===== config.mk =====
export PLATFORM = ihp-sg13g2
export DESIGN_NAME = wb_port_arbiter
export DESIGN_NICKNAME = d
export VERILOG_FILES = /design/src/rtl/riscv_pkg.sv /design/src/rtl/rr_arbiter2.sv /design/src/rtl/wb_port_arbiter.sv
export SDC_FILE = /design/constraint.sdc
export NUM_CORES = 1
export LEC_CHECK = 0
export ABC_AREA = 1
export BUFFER_PORTS_ARGS = -buffer_cell sg13g2_buf_2
export CORE_ASPECT_RATIO = 0.5
export CORE_MARGIN = 18
export CORE_UTILIZATION = 52
export DETAILED_ROUTE_END_ITERATION = 6
export MAX_ROUTING_LAYER = Metal4
export PLACE_DENSITY = 0.87
export SYNTH_ARGS = -nofsm -noshare
export SYNTH_HDL_FRONTEND = slang
export SYNTH_SLANG_ARGS = --single-unit

===== constraint.sdc =====
create_clock -name clk -period 2.3 [get_ports clk]
set_clock_uncertainty 0.15 [all_clocks]
set_input_delay 0.23 -clock clk [delete_from_list [all_inputs] [get_ports clk]]
set_output_delay 0.23 -clock clk [all_outputs]
set_load 0.01 [all_outputs]

===== src/rtl/riscv_pkg.sv =====
// Shared constants for the writeback path: data/address widths, requester ids
// and the hard-wired zero register.
package riscv_pkg;

    localparam int unsigned XLEN = 32;
    localparam int unsigned AW   = 5;

    typedef enum logic {
        REQ_ALU = 1'b0,
        REQ_MEM = 1'b1
    } req_id_e;

    localparam logic [AW-1:0] REG_ZERO = '0;

endpackage


===== src/rtl/rr_arbiter2.sv =====
// Two-input grant for the writeback port: round-robin on a last-grant pointer,
// or fixed priority to the memory requester when RR_EN is 0.
module rr_arbiter2
    import riscv_pkg::*;
#(
    parameter int unsigned RR_EN = 1
) (
    input  logic clk,
    input  logic rst,
    input  logic i_req_alu,
    input  logic i_req_mem,
    output logic o_gnt_alu,
    output logic o_gnt_mem
);

    req_id_e r_last_grant;

    // Grants are suppressed during reset so nothing is accepted while rst=1.
    always_comb begin
        o_gnt_alu = 1'b0;
        o_gnt_mem = 1'b0;
        if (!rst) begin
            if (i_req_alu && i_req_mem) begin
                if ((RR_EN != 0) && (r_last_grant == REQ_MEM)) begin
                    o_gnt_alu = 1'b1;
                end else begin
                    o_gnt_mem = 1'b1;
                end
            end else begin
                o_gnt_alu = i_req_alu;
                o_gnt_mem = i_req_mem;
            end
        end
    end

    always_ff @(posedge clk) begin
        if (rst) begin
            r_last_grant <= REQ_ALU;
        end else if (RR_EN != 0) begin
            if (o_gnt_mem) begin
                r_last_grant <= REQ_MEM;
            end else if (o_gnt_alu) begin
                r_last_grant <= REQ_ALU;
            end
        end
    end

endmodule


===== src/rtl/wb_port_arbiter.sv =====
// Shares the register file write port between the ALU and load writeback paths,
// with a registered output stage and pending-write hit flags for decode bypass.
module wb_port_arbiter
    import riscv_pkg::*;
#(
    parameter int unsigned RR_EN = 1,
    parameter int unsigned XLEN  = riscv_pkg::XLEN,
    parameter int unsigned AW    = riscv_pkg::AW
) (
    input  logic            clk,
    input  logic            rst,
    input  logic            alu_valid,
    input  logic [AW-1:0]   alu_rd,
    input  logic [XLEN-1:0] alu_data,
    output logic            alu_ready,
    input  logic            mem_valid,
    input  logic [AW-1:0]   mem_rd,
    input  logic [XLEN-1:0] mem_data,
    output logic            mem_ready,
    output logic            we3,
    output logic [AW-1:0]   a3,
    output logic [XLEN-1:0] wd3,
    input  logic [AW-1:0]   q1,
    input  logic [AW-1:0]   q2,
    output logic            hit1,
    output logic            hit2
);

    logic            w_gnt_alu;
    logic            w_gnt_mem;
    logic            r_we3;
    logic [AW-1:0]   r_a3;
    logic [XLEN-1:0] r_wd3;

    rr_arbiter2 #(
        .RR_EN(RR_EN)
    ) u_arb (
        .clk      (clk),
        .rst      (rst),
        .i_req_alu(alu_valid),
        .i_req_mem(mem_valid),
        .o_gnt_alu(w_gnt_alu),
        .o_gnt_mem(w_gnt_mem)
    );

    assign alu_ready = w_gnt_alu;
    assign mem_ready = w_gnt_mem;

    // x0 writes are accepted and captured but never enable the write port.
    always_ff @(posedge clk) begin
        if (rst) begin
            r_we3 <= 1'b0;
            r_a3  <= '0;
            r_wd3 <= '0;
        end else if (w_gnt_mem) begin
            r_we3 <= (mem_rd != AW'(REG_ZERO));
            r_a3  <= mem_rd;
            r_wd3 <= mem_data;
        end else if (w_gnt_alu) begin
            r_we3 <= (alu_rd != AW'(REG_ZERO));
            r_a3  <= alu_rd;
            r_wd3 <= alu_data;
        end else begin
            r_we3 <= 1'b0;
        end
    end

    assign we3  = r_we3;
    assign a3   = r_a3;
    assign wd3  = r_wd3;
    assign hit1 = r_we3 && (r_a3 == q1) && (q1 != AW'(REG_ZERO));
    assign hit2 = r_we3 && (r_a3 == q2) && (q2 != AW'(REG_ZERO));

endmodule

# Word-level counts from Yosys, hierarchy flattened
# Cells that the tools add are included.
[word_totals]
regBits = 39
in_bits = 88
output_inout_bits = 42
word_cells = 30
[op_classes]
n_eq_ne = 2
n_mux = 14
n_reduce_logical = 10
[op_table]
columns = ["cell", "n"]
rows = [
  ["two-way mux 32 bit", 2],
  ["nonzero test 5 bit", 4],
  ["== test 5 bit", 2],
  ["two-way mux 1 bit", 10],
  ["two-way mux 5 bit", 2],
  ["logical AND 1 bit", 5],
  ["nonzero test 2 bit", 1],
]

# Longest topological paths before layout
# Gate-level depths: netlist (run 1).
[depth]
word_depth = 5
ltp_mapped = 9
depth_no_buf = 7

# Hierarchy
# A second synthesis (run 1) with hierarchy kept.
[hier_totals]
cells_unflattened = 227
area_unflattened_um2 = 3674.6
[by_module_without_submodules]
columns = ["mod", "instances", "cells_per_inst", "area_each_um2", "seq_area_each_um2"]
rows = [
  ["wb_port_arbiter", 1, 216, 3529.5, 1861.6],
  ["rr_arbiter2", 1, 11, 145.2, 49.0],
]

# Worst setup path after synthesis (run 1)
# OpenSTA, ideal clock, no wires.
[synth_timing]
path_kind = "input to register"
start = "input mem_valid"
end = "register r_a3[1] (netlist: a3[1])"
setup_time_ps = 120
arrival_time_ps = 735
required_time_ps = 2030
path_slack_ps = 1295
stages = 9
path_cell_list = "inv_1 -> nor2_2 -> inv_1 -> nor2_2 -> buf_4 -> buf_8 -> nor2b_1 -> nor2_1 -> nor2_1"
[synth_between]
elab_chain_len = 4
word_cells_on_any_way = 7
classes_between = "mux (5); reduce/logical (2)"
[synth_rtl]
columns = ["element", "line", "source"]
rows = [
  ["from (decl)", "wb_port_arbiter.sv:16", "input logic mem_valid,"],
  ["logical AND 1 bit", "rr_arbiter2.sv:23", "if (i_req_alu && i_req_mem) begin"],
  ["two-way mux 1 bit", "rr_arbiter2.sv:23", ""],
  ["two-way mux 1 bit", "rr_arbiter2.sv:22", "if (!rst) begin"],
  ["two-way mux 5 bit / nonzero test 2 bit (equally long branches)", "--", ""],
  ["to (signal assigned)", "wb_port_arbiter.sv:57", "r_a3 <= mem_rd;"],
  ["to (signal assigned)", "wb_port_arbiter.sv:61", "r_a3 <= alu_rd;"],
  ["to (decl)", "wb_port_arbiter.sv:32", "logic [AW-1:0] r_a3;"],
]
# Several ways; a longest one is shown, not always the timed one.
# A chain may end at the register's enable or synchronous reset.

# Worst setup path after layout (run 1)
[layout_timing]
start = "input rst"
end = "output mem_ready"
[layout_between]
elab_chain_len = 1
[layout_rtl]
columns = ["element", "line", "source"]
rows = [
  ["from (decl)", "wb_port_arbiter.sv:11", "input logic rst,"],
  ["two-way mux 1 bit", "rr_arbiter2.sv:22", ""],
  ["to (decl)", "wb_port_arbiter.sv:19", "output logic mem_ready,"],
]
# No other way between the ends.

==> results of run 1 <==
[worst register-to-register path: cells and delay by family (launching register included)]
kind	cells	stage delay, ns
buffers and inverters	3	0.48
and+or+nand+nor	5	0.41
DFF	1	0.19
[registers in the layout (all words and copies together) (netlist names)]
name and count:
we3 1, wd3 32, u_arb.r_last_grant 1, a3 5
[worst max-delay path by stage]
stage,to,cells past startpoint
after global routing,mem_ready,7
after global placement,wd3[6],10
after detailed placement,wd3[9],10
after CTS,mem_ready,7
final,mem_ready,7
after floorplan,a3[1],9
[cells by family after synthesis]
kind of cell           share of synthesized area
flip-flops                                 0.431
AO/OA/AOI/OAI                             0.0843
buffers and inverters                     0.0671
other                                    0.00164
XOR/XNOR                                  0.0229
AND/OR/NAND/NOR                            0.393
[power by group through the flow]
stage | Sequential [mW] | Clock (mW) | Combinational [mW]
CTS | 1.01 | 0.304 | 0.279
global placement | 1.02 | 0 | 0.272
finish | 1.01 | 0.297 | 0.279
floorplan | 1.02 | 0 | 0.147
detailed placement | 1.02 | 0 | 0.277
global route | 1.01 | 0.330 | 0.313
[repair_timing]
item | in CTS | in global routing
hold buffers | 1 | 0
endpoints found under the hold margin | 1 | 0
setup buffers | 0 | 0
[layer usage]
metal,GRT usage,vias to the layer above
Metal5,-,-
Metal4,0,0
Metal3,0.124,52
Metal2,0.240,1077
Metal1,-,1457
[placed cells by master (no fill, tap or decap), drive strengths merged]
cell type    synthesis  final
o21ai               39     39
buf                 24    171
nor2                89     89
dfrbpq              39     39
nand2b               1      1
a22oi                1      1
nor2b               36     36
nand2               51     51
tiehi                1     39
dlygate4sd3          0      1
nand3               40     40
xor2                 4      4
xnor2                3      3
nor3                 2      2
inv                 10     11
a21oi                1      1
[Yosys cell counts]
| library cell | number |
|---|---|
| nor2_1 | 87 |
| nand2_1 | 50 |
| nand3_1 | 40 |
| dfrbpq_1 | 39 |
| o21ai_1 | 39 |
| nor2b_1 | 36 |
| buf_2 | 16 |
| inv_1 | 10 |
| buf_1 | 5 |
| xor2_1 | 4 |
| xnor2_1 | 3 |
| buf_8 | 2 |
| nor2_2 | 2 |
| nor3_1 | 2 |
| a21oi_1 | 1 |
| a22oi_1 | 1 |
| buf_4 | 1 |
| nand2_2 | 1 |
| nand2b_1 | 1 |
| tiehi | 1 |
[final cells by class]
type,count,area share
tie,39,0.0469
sequential,39,0.317
inverter,10,0.00903
multi-input combinational,267,0.368
timing repair buffer,163,0.237
clock buffer,9,0.0217
clock inverter,1,0.000903
[through the flow]
stage / power [mW] / util / hold WS [ns] / instances
after floorplan: 1.17 / - / 0.139 / 379
after global placement: 1.29 / 0.703 / 0.168 / 517
after detailed placement: 1.29 / 0.703 / 0.169 / 517
after CTS: 1.59 / 0.721 / 0.0463 / 528
after global routing: 1.66 / 0.721 / 0.0485 / 528
final: 1.58 / 0.721 / 0.0532 / 528
==> summary.txt, run 1 <==
Cells and area
  – Multi-input logic area: 2220 µm²
  – Synthesis-to-finish area growth: 36.0%
  – Fin nets: 617
  – Filler Cell Count: 449
  – Diode count: 0
  – Final instance area: 6030 µm²
  – FF/Latch Area: 1910 µm²
  – Layout cell share with drive strength beyond 1: 0.267

Route
  – Vias per Instance: 4.90
  – Routed len/inst: 20.0 µm
  – Routed wire length: 10.6 mm
  – Max layer used: Metal4
  – DRC viols: 0
  – Initial DRT Pass Iterations: 4
  – DRT iter0 DRCs: 112
  – Length of routed Metal3 wiring: 4.08 mm
  – DR WL Metal4: 273 µm
  – WL Metal2: 6.20 mm
  – Routed vias: 2,586
  – ANT nets after route: 0

Yosys
  – Average size of a mapped cell: 13.0 µm²
  – Syn Inst Count: 341
  – Cell Area, Synth: 4430 µm²
  – Synth area leader: dfrbpq_1
  – Synth top area cells: dfrbpq_1 (43%), nor2_1 (14%), nand2_1 (8.2%)
  – Ys Warns: 1
  – Sequential cell area fraction in the yosys report: 0.431
  – Synth unique cells: 20
  – Number of synthesized register bits: 39
  – Synth top area share: 0.431

GRT
  – Initial antenna violation count: 0
  – Largest net degree at the start of global routing: 9
  – Gr ovfl total: 0
  – Vias in the first global route: 2,777
  – First-pass GRT wire length: 17.2 mm
  – Overall global routing resource usage: 0.122

Power and ir drop
  – Pwr Density: 263 nW/µm²
  – Sw Ratio: 0.203
  – Leak: 171 nW
  – Logic pwr share: 0.176
  – Sequential share of power: 0.636
  – P_int: 1.26 mW
  – Clock network fraction of design power: 0.188
  – Sw power: 322 µW
  – VDD IR-drop max: 0.00298 V

Floorplan
  – FP Rows: 17
  – Chip height: 101 µm
  – Die width: 167 µm
  – Core area: 8360 µm²
  – Die ar.: 16,900 µm²
  – I/O pin count: 130
  – Initial Util: 0.530
  – Tapcells: 0

Worst setup path
  – Slowest cell on crit path: dlygate4sd3_1
  – Max FO, Critical Path: 8
  – Critical Path Start: rst
  – Buf/Inv on CP: 5
  – Worst r2r src: u_arb.r_last_grant
  – Worst setup EP type: primary output
  – CP Launch Type: input port
  – Crit Path Category: in2out
  – Worst EP required: 1.92 ns
  – Reg-to-Reg End: wd3[14]
  – Data arrival, critical path: 1.33 ns
  – Worst reg-to-reg path cell count: 8
  – Max stage delay on crit path: 0.36 ns
  – Worst path cell trace: dlygate4sd3_1 > buf_2 > nor2_2 > inv_1 > nor2_2 > buf_1 > buf_2
  – Top Family by Delay on Critical Path: buffers and inverters
  – Reg2reg setup slack: 0.95 ns

Clock tree
  – Worst-case clock buffer depth: 2
  – Clk pin slew, worst setup/hold paths: 0.04 ns
  – Clock root cell: buf_4
  – CTS tree: done
  – Clock sink total: 39
  – Total clock buffers created by CTS: 9
  – CTS resizes: 0
  – H-tree levels: 3
  – Later-pin clock latency in the skew report: 0.23 ns

Placed design
  – Post-DP HPWL: 8.86 mm
  – DP Area: 5880 µm²
  – Final Wtd Congestion: 0.702
  – DP Worst Slack: 0.809 ns
  – PortBufs: 129

Timing
  – Relative slew slack: 0.928
  – Setup slack after layout: 0.588 ns
  – Least-Margin Pin Slew: 0.180 ns
  – Unrepaired setup endpoints after global routing: no
  – Final number of setup-violating endpoints: 0
  – Achievable clock frequency: 584 MHz
  – Max-fanout violation count: 0
  – Setup TNS: 0 ns
  – Final Cycle Share: 0.744
  – Fin. Hold Viols: 0
  – Slew Limit Fails: 0
  – Final min period: 1.71 ns

Min path
  – Worst hold path startpoint: mem_valid
  – WHS Endpoint: u_arb.r_last_grant
  – Hold/Removal Path Class: in2reg
  – Hold depth: 3

Run status
  – Status: completed

Run
  – Max_cap viols: 0
Power figures use the tool's default switching activity.
==> run 2: changes to the inputs <==
- CORE_UTILIZATION: 52 -> 44
- PLACE_DENSITY: 0.87 -> 0.78
- clock period: 2.3 -> 1.5 ns (I/O delays scaled with it)
==> summary.txt, run 2 (synthesized netlist as in run 1, its figures left out) <==
GRT
  – Gr ovfl total: 0
  – Overall global routing resource usage: 0.113
  – Initial antenna violation count: 0
  – Vias in the first global route: 2,774
  – First-pass GRT wire length: 17.3 mm
  – Largest net degree at the start of global routing: 9

Clock tree
  – H-tree levels: 3
  – Post-CTS Setup Inserts: 0
  – Clock root cell: buf_8
  – Worst-case clock buffer depth: 2
  – Clk pin slew, worst setup/hold paths: 0.03 ns
  – CTS resizes: 0
  – Later-pin clock latency in the skew report: 0.17 ns
  – Clock sink total: 39
  – Hold_buf cts: 1
  – CTS tree: done
  – Total clock buffers created by CTS: 9

Power and ir drop
  – Clock network fraction of design power: 0.262
  – Pwr Density: 437 nW/µm²
  – Pwr Total: 2.69 mW
  – VDD IR-drop max: 0.00587 V
  – P_int: 2.17 mW
  – Sequential share of power: 0.576
  – Sw power: 523 µW
  – Leak: 248 nW
  – Logic pwr share: 0.162
  – Sw Ratio: 0.195

Timing
  – Unrepaired setup endpoints after global routing: no
  – Relative slew slack: 0.930
  – Achievable clock frequency: 803 MHz
  – Least-Margin Pin Slew: 0.175 ns
  – Final min period: 1.25 ns
  – Max-fanout violation count: 0
  – Final Cycle Share: 0.830
  – Slew Limit Fails: 0
  – Setup TNS: 0 ns
  – Final number of setup-violating endpoints: 0
  – Fin. Hold Viols: 0
  – Setup slack after layout: 0.255 ns

Placed design
  – PortBufs: 129
  – DP Worst Slack: 0.226 ns
  – Final Wtd Congestion: 0.686
  – Post-DP HPWL: 9.27 mm

Floorplan
  – Die width: 178 µm
  – Core area: 9630 µm²
  – FP Rows: 18
  – Tapcells: 0
  – Chip height: 107 µm
  – Initial Util: 0.460
  – I/O pin count: 130
  – Die ar.: 19,000 µm²

Route
  – Routed wire length: 10.8 mm
  – Routed len/inst: 20.4 µm
  – Vias per Instance: 4.77
  – Initial DRT Pass Iterations: 4
  – DRC viols: 0
  – DRT iter0 DRCs: 152
  – Routed vias: 2,533
  – ANT nets after route: 0

Worst setup path
  – Max FO, Critical Path: 7
  – CP Launch Type: flop
  – Worst setup EP type: primary output
  – Reg2reg setup slack: 0.30 ns
  – Crit Path Category: reg2out
  – Data arrival, critical path: 0.95 ns
  – Worst EP required: 1.20 ns

Cells and area
  – Commonest non-fill, non-tap cell in the layout: buf_2
  – Diode count: 0
  – Leading cell types in the layout, fill and taps excluded: buf_2 (133), nor2_1 (87), nand2_1 (50), nand3_1 (40)
  – Synthesis-to-finish area growth: 38.8%
  – Max reg flops: 32
  – Layout cell share with drive strength beyond 1: 0.275
  – Fin nets: 620
  – Filler Cell Count: 549

Run
  – Max_cap viols: 0

Min path
  – Hold/Removal Path Class: in2reg

Run status
  – Status: completed
run 2: changes by cell type in the layout (fill, tap and decap cells not counted):
cell and change:
buf_1 -2, buf_8 +10, buf_4 -9, buf_2 +4
run 2: per-layer routing:
layer | vias up | GRT usage | wire length, µm
Metal1 | 1460 | - | -
Metal2 | 1042 | 0.219 | 6350
Metal3 | 31 | 0.118 | 4340
Metal4 | 0 | 0 | 161
Metal5 | - | - | 0
run 2: layout make-up:
| type | instances | area, µm² | area share |
|---|---|---|---|
| Clock buffer | 9 | 212 | 0.0345 |
| Clock inverter | 1 | 5.44 | 0.000884 |
| Inverter | 10 | 54.4 | 0.00884 |
| Multi-Input combinational cell | 267 | 2220 | 0.360 |
| Sequential cell | 39 | 1910 | 0.310 |
| Tie cell | 39 | 283 | 0.0460 |
| Timing Repair Buffer | 166 | 1470 | 0.239 |
run 2: final timing paths:
path | start | to | cells after the start
setup / recovery | u_arb.r_last_grant | mem_ready | 5
hold / removal | mem_valid | u_arb.r_last_grant | 3
setup reg to reg | u_arb.r_last_grant | wd3[27] | 7
hold reg to reg | u_arb.r_last_grant | u_arb.r_last_grant | 2
run 2: critical path, cell delays in order, from the launching register on:
cell and delay (ns):
dfrbpq_1 0.18, nand2_1 0.10, inv_1 0.07, nor2_2 0.12, buf_1 0.18, buf_2 0.13
run 2: power by group through the flow:
stage | sequential, mW | combinational [mW] | clock [mW]
after global routing | 1.56 | 0.492 | 0.768
after detailed placement | 1.56 | 0.435 | 0
final | 1.55 | 0.437 | 0.704
after CTS | 1.55 | 0.438 | 0.723
after floorplan | 1.57 | 0.225 | 0
after global placement | 1.56 | 0.430 | 0
run 2: stage by stage:
step | util | hold slack, ns | std cells | cell area [µm²]
after floorplan | - | 0.0587 | 379 | 4710
after global placement | 0.615 | 0.149 | 520 | 5920
after detailed placement | 0.615 | 0.152 | 520 | 5920
after CTS | 0.639 | 0.0220 | 531 | 6160
after global routing | 0.639 | 0.0389 | 531 | 6160
final | 0.639 | 0.0323 | 531 | 6160
==> run 3: changes to the inputs <==
- ABC_AREA: 1 -> 0
- CORE_UTILIZATION: 44 -> 42
- clock period: 1.5 -> 1.1 ns (I/O delays scaled with it)
==> summary.txt, run 3 <==
Run status
  – Status: finished, violations left
  – Failing checks: negative setup slack

Timing
  – Final number of setup-violating endpoints: 27
  – Final min period: 1.19 ns
  – Setup slack after layout: -0.0945 ns
  – Least-Margin Pin Slew: 0.160 ns
  – Relative slew slack: 0.936
  – Fin. Hold Viols: 0
  – Final Cycle Share: 1.09
  – Max-fanout violation count: 0
  – Achievable clock frequency: 837 MHz
  – Unrepaired setup endpoints after global routing: yes
  – Slew Limit Fails: 0
  – Hold_ws: 0.0340 ns

Yosys
  – Number of synthesized register bits: 39
  – Synth Flop Type: dfrbpq_1
  – Most common cell in the netlist: nand3_1
  – Synth top area share: 0.507
  – Average size of a mapped cell: 15.7 µm²
  – Ys Warns: 1
  – Synth cell count leaders: nand3_1 (76), nand2_1 (74), dfrbpq_1 (39)
  – Synth top area cells: dfrbpq_1 (51%), nand3_1 (18%), nand2_1 (14%)
  – Sequential cell area fraction in the yosys report: 0.507
  – Cell Area, Synth: 3760 µm²
  – Synth area leader: dfrbpq_1
  – Synth unique cells: 21
  – Syn Inst Count: 240

Worst setup path
  – Worst r2r src: u_arb.r_last_grant
  – Worst EP required: 1.05 ns
  – Worst path cell trace: a21oi_2 > nand2_2 > buf_8 > buf_8 > buf_16 > buf_16 > nand3_1 > nand3_1
  – Slowest cell on crit path: dfrbpq_2
  – Max FO, Critical Path: 8
  – Data arrival, critical path: 1.14 ns
  – CP Launch Type: flop
  – Crit Path Category: reg2reg
  – Critical Path Start: u_arb.r_last_grant
  – Worst setup EP type: flop
  – Max stage delay on crit path: 0.20 ns

Clock tree
  – Worst-case clock buffer depth: 2
  – Clk pin slew, worst setup/hold paths: 0.04 ns
  – Total clock buffers created by CTS: 9
  – CTS tree: done
  – Clock sink total: 39
  – Clock root cell: buf_4
  – H-tree levels: 3
  – Later-pin clock latency in the skew report: 0.23 ns

Route
  – Length of routed Metal3 wiring: 6.28 mm
  – Vias per Instance: 6.10
  – Routed vias: 3,243
  – Routed len/inst: 32.9 µm
  – Routed wire length: 17.5 mm
  – ANT nets after route: 0
  – Max layer used: Metal4
  – DRT iter0 DRCs: 387
  – WL Metal2: 8.84 mm
  – Initial DRT Pass Iterations: 5
  – DR WL Metal4: 2.38 mm
  – DRC viols: 0

GRT
  – Largest net degree at the start of global routing: 9
  – Overall global routing resource usage: 0.152
  – Vias in the first global route: 2,940
  – Initial antenna violation count: 0
  – Gr ovfl total: 0
  – First-pass GRT wire length: 21.3 mm

Floorplan
  – I/O pin count: 130
  – Initial Util: 0.439
  – Die ar.: 17,500 µm²
  – Die width: 170 µm
  – Chip height: 103 µm
  – FP Rows: 17
  – Core area: 8570 µm²
  – Tapcells: 0

Power and ir drop
  – Leak: 173 nW
  – Pwr Total: 3.62 mW
  – VDD IR-drop max: 0.00809 V
  – Pwr Density: 496 nW/µm²

Min path
  – Hold/Removal Path Class: in2reg
  – Worst hold path startpoint: rst

Cells and area
  – Synthesis-to-finish area growth: 94.1%
  – Filler Cell Count: 240
  – Multi-input logic area: 1610 µm²
  – Leading cell types in the layout, fill and taps excluded: buf_2 (135), nand3_1 (76), dlygate4sd3_1 (75), nand2_1 (67), tiehi (39)
  – Commonest non-fill, non-tap cell in the layout: buf_2
  – Layout cell share with drive strength beyond 1: 0.344
  – Diode count: 0
  – Max reg flops: 32
  – Fin nets: 621
  – FF/Latch Area: 1920 µm²

Run
  – Max_cap viols: 0

Placed design
  – Post-DP HPWL: 8.69 mm
  – PortBufs: 129
  – Final Wtd Congestion: 0.652
## run 3: final timing paths
kind         endpoint  slack (ns)  depth (start not counted)
max reg2reg    wd3[8]       -0.09                          8
min               we3        0.03                          4
min reg2reg   wd3[25]        0.17                          2
max            wd3[8]       -0.09                          8
## run 3: layout make-up
class	count	share of cell area
clock buffers	9	0.0179
repair buffers	260	0.456
clock inverters	1	0.000745
multi-input cells	180	0.220
tie cells	39	0.0387
flip-flops and latches	39	0.262
inverters	4	0.00372
## run 3: critical path, delay by kind of cell, from the launching register on
family	cells	cell delay, ns
AND/OR/NAND/NOR	3	0.28
flip-flops	1	0.20
buffers and inverters	4	0.33
AO/OA/AOI/OAI	1	0.09
## run 3: repair_timing
item                                    CTS  global route
endpoints found under the setup margin    4            40
resized for setup                        13            41
hold buffers                             75             0
hold endpoints to repair                 39             0
setup buffers                             7            26
pin swaps                                 5            68
## run 3: cell families after synthesis
group | share of synthesized area
compound gates | 0.0198
buf+inv | 0.0737
other cells | 0.00193
flops | 0.507
xor+xnor | 0.0308
simple gates | 0.366
## run 3: metal layers
metal	vias up	GRT usage
Metal1	1390	-
Metal2	1531	0.304
Metal3	322	0.137
Metal4	0	0.0202
Metal5	-	-
## run 3: stage by stage
step / util / setup slack, ns / setup TNS (ns) / cells / cell area (µm²)
after floorplan: - / 0.209 / 0 / 278 / 4040
after global routing: 0.852 / -0.174 / -3.12 / 532 / 7310
after global placement: 0.612 / 0.0892 / 0 / 416 / 5240
final: 0.852 / -0.0945 / -0.984 / 532 / 7310
after detailed placement: 0.612 / 0.0223 / 0 / 416 / 5240
after CTS: 0.779 / -0.0791 / -0.154 / 507 / 6680
## run 3: power by group
part / switching [mW] / total (mW) / internal [mW]
clock: 0.355 / 0.658 / 0.303
sequential: 0.0625 / 2.13 / 2.06
combinational: 0.353 / 0.839 / 0.485
total: 0.770 / 3.62 / 2.85
